<file path="config.mk">
export PLATFORM = ihp-sg13g2
export DESIGN_NAME = bf_program_buffer
export DESIGN_NICKNAME = d
export VERILOG_FILES = /design/src/rtl/bf_program_buffer.sv
export SDC_FILE = /design/constraint.sdc
export NUM_CORES = 1
export LEC_CHECK = 0
export ABC_AREA = 1
export ABC_CLOCK_PERIOD_IN_PS = 3700
export BUFFER_PORTS_ARGS = -buffer_cell sg13g2_buf_2
export CAP_MARGIN = 20
export CORE_MARGIN = 24
export CORE_UTILIZATION = 65
export CTS_BUF_LIST = sg13g2_buf_2
export DETAILED_ROUTE_END_ITERATION = 7
export GPL_TIMING_DRIVEN = 0
export PLACE_DENSITY = 0.85
export SLEW_MARGIN = 20
export SYNTH_ARGS = -nofsm -noshare
export SYNTH_HDL_FRONTEND = slang
export SYNTH_SLANG_ARGS = --single-unit
</file>
<file path="constraint.sdc">
create_clock -name clk -period 3.7 [get_ports clk]
set_input_delay 1.11 -clock clk [delete_from_list [all_inputs] [get_ports clk]]
set_output_delay 1.11 -clock clk [all_outputs]
set_load 0.02 [all_outputs]
</file>
<file path="src/rtl/bf_program_buffer.sv">
// bf_program_buffer: Brainfuck program store fed by the keypad driver.
// Edit mode (run=0) appends or backspaces opcodes, keeping the loop-bracket
// nesting depth up to date. Each consumed symbol is acknowledged with a
// one-cycle sym_pull pulse. Execute mode (run=1) serves the interpreter a
// registered read port. Reads at or beyond prog_len return 0 (halt).
// Optional feature macro: BF_PROG_ECHO_EN adds the echo_valid/echo_code/echo_del
// stream that mirrors every accepted edit to the display driver.
module bf_program_buffer #(
    parameter int AW = 8
) (
    input  logic          clk,
    input  logic          resetn,
    input  logic          run,
    input  logic          clear,
    input  logic          sym_valid,
    input  logic          sym_cmd,
    input  logic [3:0]    sym_code,
    output logic          sym_pull,
    input  logic [AW-1:0] rd_addr,
    output logic [3:0]    rd_data,
    output logic [AW:0]   prog_len,
    output logic [AW:0]   depth,
    output logic          balanced,
    output logic          full,
    output logic          busy,
    output logic          err
`ifdef BF_PROG_ECHO_EN
    ,
    output logic          echo_valid,
    output logic [3:0]    echo_code,
    output logic          echo_del
`endif
);

    localparam int          DEPTH    = 2 ** AW;
    localparam logic [AW:0] DEPTH_L  = (AW + 1)'(DEPTH);
    localparam logic [AW:0] LEN_ONE  = (AW + 1)'(1);
    localparam logic [3:0]  CODE_LOL = 4'd7;
    localparam logic [3:0]  CODE_LOR = 4'd8;

    typedef enum logic [1:0] {
        IDLE      = 2'd0,
        DEL_RD    = 2'd1,
        DEL_UPD   = 2'd2,
        WAIT_DROP = 2'd3
    } state_t;

    state_t      state_reg, state_next;
    logic [AW:0] prog_len_reg, prog_len_next;
    logic [AW:0] depth_reg, depth_next;
    logic        pull_reg, pull_next;
    logic        err_reg, err_next;
    logic        clear_pend_reg, clear_pend_next;
    logic        wr_en;

    // Program RAM with a single registered read port shared by the
    // interpreter and the delete path.
    logic [3:0]    mem [DEPTH];
    logic [3:0]    mem_q_reg;
    logic          rd_valid_reg;
    logic [AW-1:0] port_addr;
    logic [AW:0]   last_idx;

    logic code_ok;
    logic append_ok;
    logic full_w;

    assign full_w    = (prog_len_reg == DEPTH_L);
    assign last_idx  = prog_len_reg - LEN_ONE;
    assign code_ok   = (sym_code >= 4'd1) && (sym_code <= 4'd10);
    // A closing bracket with nothing open would make the program unbalanced
    // in a way no later edit could repair, so it is refused up front.
    assign append_ok = code_ok && !full_w &&
                       !((sym_code == CODE_LOR) && (depth_reg == '0));
    // The delete path borrows the read port for one cycle to learn which
    // opcode it is about to drop.
    assign port_addr = (state_reg == DEL_RD) ? last_idx[AW-1:0] : rd_addr;

    // Next-state and next-value logic for the edit FSM.
    always_comb begin
        state_next      = state_reg;
        prog_len_next   = prog_len_reg;
        depth_next      = depth_reg;
        pull_next       = 1'b0;
        err_next        = 1'b0;
        clear_pend_next = clear_pend_reg;
        wr_en           = 1'b0;
        case (state_reg)
            IDLE: begin
                if (clear) begin
                    // Clear wins over a same-cycle edit; the symbol stays
                    // queued in the driver.
                    prog_len_next = '0;
                    depth_next    = '0;
                end else if (!run && sym_valid) begin
                    if (!sym_cmd) begin
                        pull_next  = 1'b1;
                        state_next = WAIT_DROP;
                        if (append_ok) begin
                            wr_en         = 1'b1;
                            prog_len_next = prog_len_reg + LEN_ONE;
                            if (sym_code == CODE_LOL) begin
                                depth_next = depth_reg + LEN_ONE;
                            end else if (sym_code == CODE_LOR) begin
                                depth_next = depth_reg - LEN_ONE;
                            end
                        end else begin
                            err_next = 1'b1;
                        end
                    end else if (prog_len_reg == '0) begin
                        // Backspace on an empty program is a harmless no-op.
                        pull_next  = 1'b1;
                        state_next = WAIT_DROP;
                    end else begin
                        state_next = DEL_RD;
                    end
                end
            end
            DEL_RD: begin
                if (clear) begin
                    clear_pend_next = 1'b1;
                end
                state_next = DEL_UPD;
            end
            DEL_UPD: begin
                if (clear) begin
                    clear_pend_next = 1'b1;
                end
                prog_len_next = last_idx;
                if (mem_q_reg == CODE_LOL) begin
                    depth_next = depth_reg - LEN_ONE;
                end else if (mem_q_reg == CODE_LOR) begin
                    depth_next = depth_reg + LEN_ONE;
                end
                pull_next  = 1'b1;
                state_next = WAIT_DROP;
            end
            WAIT_DROP: begin
                if (clear || clear_pend_reg) begin
                    prog_len_next   = '0;
                    depth_next      = '0;
                    clear_pend_next = 1'b0;
                end
                // Hold here until the driver drops "available" so the same
                // key is never consumed twice.
                if (!sym_valid) begin
                    state_next = IDLE;
                end
            end
            default: begin
                state_next = IDLE;
            end
        endcase
    end

    // State and bookkeeping registers.
    always_ff @(posedge clk or negedge resetn) begin
        if (!resetn) begin
            state_reg      <= IDLE;
            prog_len_reg   <= '0;
            depth_reg      <= '0;
            pull_reg       <= 1'b0;
            err_reg        <= 1'b0;
            clear_pend_reg <= 1'b0;
        end else begin
            state_reg      <= state_next;
            prog_len_reg   <= prog_len_next;
            depth_reg      <= depth_next;
            pull_reg       <= pull_next;
            err_reg        <= err_next;
            clear_pend_reg <= clear_pend_next;
        end
    end

    // RAM write port: appends land at the current end of program.
    always_ff @(posedge clk) begin
        if (wr_en) begin
            mem[prog_len_reg[AW-1:0]] <= sym_code;
        end
    end

    // RAM read port, kept reset-free so it maps onto block RAM.
    always_ff @(posedge clk) begin
        mem_q_reg <= mem[port_addr];
    end

    // Registered in-range flag that masks stale RAM contents to halt (0).
    always_ff @(posedge clk or negedge resetn) begin
        if (!resetn) begin
            rd_valid_reg <= 1'b0;
        end else begin
            rd_valid_reg <= ({1'b0, port_addr} < prog_len_reg);
        end
    end

    assign rd_data  = rd_valid_reg ? mem_q_reg : 4'd0;
    assign sym_pull = pull_reg;
    assign err      = err_reg;
    assign prog_len = prog_len_reg;
    assign depth    = depth_reg;
    assign balanced = (depth_reg == '0);
    assign full     = full_w;
    assign busy     = (state_reg != IDLE);

`ifdef BF_PROG_ECHO_EN
    logic       echo_valid_reg;
    logic [3:0] echo_code_reg;
    logic       echo_del_reg;

    // Mirror each successful append and each completed non-empty delete.
    always_ff @(posedge clk or negedge resetn) begin
        if (!resetn) begin
            echo_valid_reg <= 1'b0;
            echo_code_reg  <= 4'd0;
            echo_del_reg   <= 1'b0;
        end else begin
            echo_valid_reg <= wr_en || (state_reg == DEL_UPD);
            if (wr_en) begin
                echo_code_reg <= sym_code;
                echo_del_reg  <= 1'b0;
            end else if (state_reg == DEL_UPD) begin
                echo_code_reg <= mem_q_reg;
                echo_del_reg  <= 1'b1;
            end
        end
    end

    assign echo_valid = echo_valid_reg;
    assign echo_code  = echo_code_reg;
    assign echo_del   = echo_del_reg;
`endif

endmodule

</file>
==> results.json, run 1 <==
{
  "wl_metal4_um": 84560,
  "arrival_ns": 4.56,
  "drc": 0,
  "slew_viol_final": 0,
  "drive_gt1_share_pct": 20.37,
  "synth_ff_type": "dfrbpq_1",
  "grt_usage_pct": 24.28,
  "yosysWarnings": 1,
  "maxCapViolCount": 0,
  "cts_max_level": 6,
  "cts_num_sinks": 1052,
  "ys_ff_latch": 1052,
  "leakage_nw": 3261,
  "yosysTopAreaCell": "dfrbpq_1",
  "die_h_um": 451.5,
  "syn_to_final_growth_pct": 13.99,
  "fin_ws_ns": -0.1373,
  "max_clock_freq_mhz": 260.6,
  "dieWidth_um": 451.5,
  "setup_viol": 4,
  "rsz0062_at_grt": "no",
  "multi_input_area_mm2": 0.04116,
  "drv_fanout": 1,
  "hold_class": "reg -> reg",
  "die_area_mm2": 0.2039,
  "grt_start_max_net_pins": 17,
  "cts_made_buffers": 325,
  "synth_top_area_share_pct": 48.69,
  "synthTopCellsByCount": "o21ai_1, nand2_1, dfrbpq_1, nand3_1, nand2_2",
  "p_per_area_mw_per_mm2": 304.2,
  "num_tap_cells": 0,
  "largest_reg_flops": 1024,
  "path_clk_slew_ns": 0.06,
  "hold_viol_final": 0,
  "wl_um": 392500,
  "avgRoutedWirePerCell_um": 46.40,
  "n_antenna_cell": 0,
  "drtIter0Drc": 9029,
  "start_util_pct": 65.52,
  "critPathKind": "reg -> reg",
  "status": "finished, violations left",
  "end_kind": "flop",
  "ant_nets": 0,
  "nets": 8353,
  "synthTopCellsByArea": "dfrbpq_1, o21ai_1, nand2_1, buf_8, nand3_1",
  "post-route-min-period_ns": 3.837,
  "vias_per_cell": 6.907,
  "fin_area_mm2": 0.1207,
  "cts_root_buf": "buf_2",
  "cp_max_fo": 8,
  "tritoncts": "done",
  "synthCells": 6570,
  "ys_types": 32,
  "finalClockSkew_ns": 0.06514,
  "syn_area_mm2": 0.1058,
  "critPathLaunchType": "flop",
  "dp.cells": 8004,
  "total_power_mw": 36.70,
  "dp_hpwl_um": 305500,
  "whs_path_depth": 2,
  "place_congestion": 0.6372,
  "grt_pass1_vias": 51260,
  "grt_pass1_wl_um": 513600,
  "clockBufferDepth": 4,
  "antenna_found_initial": 5,
  "yosysMostFrequentCell": "o21ai_1",
  "rows": 106,
  "seqCellArea_mm2": 0.05154,
  "post_dp_cell_area_mm2": 0.1163,
  "io_pins": 45,
  "first_pass_iters": 5,
  "max-slew-margin-rel_pct": 71.00,
  "worst_pin_slew_ns": 0.7273,
  "core_mm2": 0.1616,
  "fillers": 7236,
  "final_cell_count_no_fill": 8458,
  "insertion_delay_ns": 0.85,
  "required_ns": 4.42,
  "overflow": 0,
  "r2r_cells": 22,
  "maxUsedRoutingLayer": "Metal5",
  "syn_avg_cell_area_um2": 16.11,
  "vias": 58420,
  "violations": "fanout limit, setup timing",
  "ir_drop_mv": 31.90,
  "holdWs_ns": 0.2899,
  "dr_wl_metal3_um": 157400,
  "metal2Wirelength_um": 131400,
  "post-route-period-util_pct": 103.7,
  "ys_seq_area_share_pct": 48.69,
  "port_buffers": 40
}
-- per-layer routing --
layer	GRT usage (%)	up-vias
Metal1	-	24800
Metal2	48.29	26260
Metal3	36.67	6262
Metal4	11.37	1103
Metal5	2.668	-
-- kinds of logic (layout without fill, tap and decap cells) --
group	count (synthesis)	after routing	synth area share (%)
AOI/OAI and AO/OA	1303	1303	11.23
xor gates and xnor gates	11	11	0.1508
buffers and inverters	946	1807	12.43
DFF	1052	1052	48.69
muxes	56	56	0.9599
other	1	1028	0.006857
and+or+nand+nor	3201	3201	26.54
-- path summary, 6_finish.rpt --
path / start / to / slack [ns]
max reg2reg: state_reg[0]$_DFFE_PN0P_ / mem_q_reg[3]$_DFF_P_ / -0.14
min in group asynchronous: resetn / sym_pull$_DFF_PN0_ / 0.57
min: mem[98][2]$_DFFE_PP_ / mem[98][2]$_DFFE_PP_ / 0.29
max: state_reg[0]$_DFFE_PN0P_ / mem_q_reg[3]$_DFF_P_ / -0.14
min reg2reg: mem[98][2]$_DFFE_PP_ / mem[98][2]$_DFFE_PP_ / 0.29
max in group asynchronous: resetn / depth[0]$_DFFE_PN0P_ / 2.78
-- worst max-delay path, stage by stage (launching register included) --
cell      delay, ns
dfrbpq_1       0.20
buf_8          0.07
buf_2          0.11
inv_1          0.09
nor2_2         0.15
nand3_1        0.11
buf_1          0.11
nand2_1        0.05
buf_4          0.13
buf_8          0.11
buf_8          0.09
buf_1          0.49
buf_4          0.31
buf_1          0.41
nand2b_1       0.13
nand3_1        0.08
nand3_1        0.12
nand3_1        0.08
nand3_1        0.21
nand3_1        0.09
nand3_1        0.31
nand2_1        0.15
nand2_1        0.06
-- layout make-up --
cell class	instances	area share (%)
repair buffers	411	3.023
tie cells	1028	6.183
plain buffers	681	9.690
inverters	265	1.224
multi-input cells	4571	34.11
clock buffers	337	2.534
flip-flops and latches	1052	42.71
clock inverters	113	0.5218
-- what timing repair did --
item                                    4_1_cts  5_1_grt
endpoints found under the setup margin        5        4
pin swaps                                     3        5
setup buffers                                 4        0
hold buffers                                  0        0
gates resized for setup                     131       53
-- where the power goes --
group | switching (mW) | internal (mW)
logic | 11.9 | 4.11
registers | 0.101 | 15.5
clock network | 3.21 | 1.89
-- cell usage in the layout (no fill, tap or decap), drive strengths merged --
cell type / netlist / layout
nand2: 1739 / 1739
buf: 681 / 1429
o21ai: 1142 / 1142
dfrbpq: 1052 / 1052
tiehi: 1 / 1028
nand3: 783 / 783
nand2b: 507 / 507
inv: 265 / 378
a21oi: 146 / 146
nor2: 130 / 130
mux2: 56 / 56
nor2b: 18 / 18
xnor2: 11 / 11
a21o: 9 / 9
nor3: 9 / 9
nand3b: 8 / 8
a22oi: 4 / 4
nand4: 4 / 4
and2: 2 / 2
a221oi: 2 / 2
nor4: 1 / 1
-- per-stage QoR --
step | util (%) | setup TNS [ns] | setup WS, ns
floorplan | - | 0 | 1.185
global placement | 70.36 | 0 | 0.06949
detailed placement | 72.00 | -22.02 | -2.268
CTS | 74.55 | 0 | 0.0003664
global route | 74.69 | 0 | 0.01176
finish | 74.69 | -0.2682 | -0.1373
(Power assumes the default switching activity.)
==> run 2, diff against run 1 <==
--- a/config.mk
+++ b/config.mk
@@ -12,9 +12,11 @@
 export CORE_MARGIN = 24
 export CORE_UTILIZATION = 65
 export CTS_BUF_LIST = sg13g2_buf_2
+export CTS_CLUSTER_DIAMETER = 100
 export DETAILED_ROUTE_END_ITERATION = 7
 export GPL_TIMING_DRIVEN = 0
 export PLACE_DENSITY = 0.85
+export RECOVER_POWER = 100
 export SLEW_MARGIN = 20
 export SYNTH_ARGS = -nofsm -noshare
 export SYNTH_HDL_FRONTEND = slang
==> results.json, run 2 (synthesized netlist as in run 1, its figures left out) <==
{
  "p_per_area_mw_per_mm2": 307.5,
  "seqPwrFrac_pct": 44.1,
  "ir_drop_mv": 28.56,
  "cts_made_buffers": 181,
  "path_clk_slew_ns": 0.09,
  "dieWidth_um": 451.5,
  "max-slew-margin-rel_pct": 70.73,
  "post_dp_cell_area_mm2": 0.1163,
  "end_kind": "flop",
  "maxCapViolCount": 0,
  "start_util_pct": 65.52,
  "dp.cells": 8004,
  "grt_usage_pct": 24.07,
  "drc": 0,
  "die_h_um": 451.5,
  "place_congestion": 0.6372,
  "dp_hpwl_um": 305500,
  "cts_max_level": 5,
  "ant_nets": 0,
  "first_pass_iters": 6,
  "insertion_delay_ns": 0.87,
  "post-route-period-util_pct": 101.8,
  "p_comb_share_pct": 45.3,
  "vias": 57540,
  "setup_viol": 31,
  "p_clk_share_pct": 10.6,
  "n_antenna_cell": 0,
  "finalClockSkew_ns": 0.07099,
  "p_int_mw": 20.39,
  "fin_area_mm2": 0.1139,
  "wl_metal4_um": 82800,
  "core_mm2": 0.1616,
  "die_area_mm2": 0.2039,
  "dr_wl_metal3_um": 157100,
  "hold_class": "reg -> reg",
  "arrival_ns": 4.43,
  "critPathLaunchType": "flop",
  "slew_viol_final": 0,
  "critPathKind": "reg -> reg",
  "fin_tns_setup_ns": -0.6029,
  "post-route-min-period_ns": 3.765,
  "grt_pass1_wl_um": 507700,
  "wl_um": 389300,
  "rows": 106,
  "nets": 8209,
  "fin_ws_ns": -0.06500,
  "grt_start_max_net_pins": 17,
  "worst_pin_slew_ns": 0.7338,
  "hold_viol_final": 0,
  "port_buffers": 40,
  "p_switching_mw": 14.64,
  "violations": "fanout limit, setup timing",
  "cts-hold-fix-buffers": 0,
  "vias_per_cell": 7.022,
  "cp_max_fo": 8,
  "rsz0062_at_grt": "no",
  "drv_fanout": 1,
  "grt_pass1_vias": 50310,
  "avgRoutedWirePerCell_um": 47.50,
  "clockBufferDepth": 4,
  "num_tap_cells": 0,
  "total_power_mw": 35.03,
  "drive_gt1_share_pct": 13.50,
  "metal2Wirelength_um": 131000,
  "max_clock_freq_mhz": 265.6,
  "overflow": 0,
  "maxUsedRoutingLayer": "Metal5",
  "mostFrequentLayoutCell": "nand2_1",
  "p_sw_share_pct": 41.80,
  "syn_to_final_growth_pct": 7.652,
  "antenna_found_initial": 2,
  "largest_reg_flops": 1024,
  "tritoncts": "done",
  "status": "finished, violations left",
  "cts_num_sinks": 1052,
  "final_cell_count_no_fill": 8195,
  "drtIter0Drc": 8358,
  "cts_root_buf": "buf_2",
  "required_ns": 4.36,
  "leakage_nw": 3466,
  "final_cell_mix": "nand2_1, o21ai_1, dfrbpq_1, tiehi, nand3_1",
  "io_pins": 45
}
==> run 2: cell count changes in the layout (fill, tap and decap cells not counted), moves of 5 or more <==
| cell | delta |
|---|---|
| buf_16 | -5 |
| buf_4 | -23 |
| nor2_2 | -24 |
| nand2_1 | +137 |
| inv_1 | -104 |
| nand2_2 | -137 |
| nor2_1 | +24 |
| buf_8 | -227 |
| inv_2 | -8 |
| buf_1 | +295 |
| buf_2 | -193 |
==> run 2: path summary, 6_finish.rpt <==
kind,from,end,slack [ns],depth (start not counted)
max reg2reg,state_reg[0]$_DFFE_PN0P_,mem_q_reg[2]$_DFF_P_,-0.06,22
min reg2reg,mem[162][3]$_DFFE_PP_,mem[162][3]$_DFFE_PP_,0.30,2
max,state_reg[0]$_DFFE_PN0P_,mem_q_reg[2]$_DFF_P_,-0.06,22
min in group asynchronous,resetn,sym_pull$_DFF_PN0_,0.58,2
max in group asynchronous,resetn,prog_len[0]$_DFFE_PN0P_,2.79,3
min,mem[162][3]$_DFFE_PP_,mem[162][3]$_DFFE_PP_,0.30,2
==> run 2: repair_timing <==
item | in CTS | in global routing
endpoints found under the setup margin | 5 | 4
pin swaps | 2 | 3
gates resized for setup | 127 | 45
setup buffers | 4 | 0
==> run 2: power groups by stage <==
| stage | clock network (mW) | registers [mW] | logic [mW] |
|---|---|---|---|
| 2_1_floorplan | 0 | 15.9 | 6.41 |
| 3_3_place_gp | 0 | 15.8 | 12.8 |
| 3_5_place_dp | 0 | 15.8 | 14.5 |
| 4_1_cts | 3.50 | 15.5 | 14.7 |
| 5_1_grt | 3.92 | 15.4 | 15.6 |
| 6_report | 3.72 | 15.4 | 15.9 |
==> run 2: worst max-delay path, stage by stage, from the launching register on <==
cell and delay, ns:
dfrbpq_1 0.21, buf_8 0.07, buf_2 0.12, inv_1 0.09, nor2_2 0.15, nand3_1 0.11
buf_1 0.11, nand2_1 0.05, buf_4 0.13, buf_8 0.11, buf_8 0.10, buf_1 0.48
buf_8 0.23, buf_1 0.47, nand2b_1 0.14, nand3_1 0.08, nand3_1 0.09, nand3_1 0.12
nand2_1 0.08, nand3_1 0.07, nand3_1 0.30, nand3_1 0.12, nand2_1 0.18
==> run 2: layer usage <==
layer	GRT usage, %	vias up
Metal4	11.16	1066
Metal5	2.609	-
Metal2	47.95	26010
Metal3	36.42	6134
Metal1	-	24330
==> run 2: final cells by class <==
type,instances,area [µm²]
tie,1028,7461
sequential,1052,51540
fill,7885,47610
multi-input combinational,4571,40570
timing repair buffer,411,3542
inverter,265,1477
clock buffer,185,1678
buffer,681,7666
clock inverter,2,16.33
==> run 2: per-stage QoR <==
stage	setup WS (ns)	hold slack, ns	utilization, %
final	-0.06500	0.3011	70.53
after global routing	0.003265	0.3148	70.53
after CTS	0.001303	0.3017	73.30
after detailed placement	-2.268	0.2773	72.00
after global placement	0.06949	0.2730	70.36
after floorplan	1.185	0.2642	-
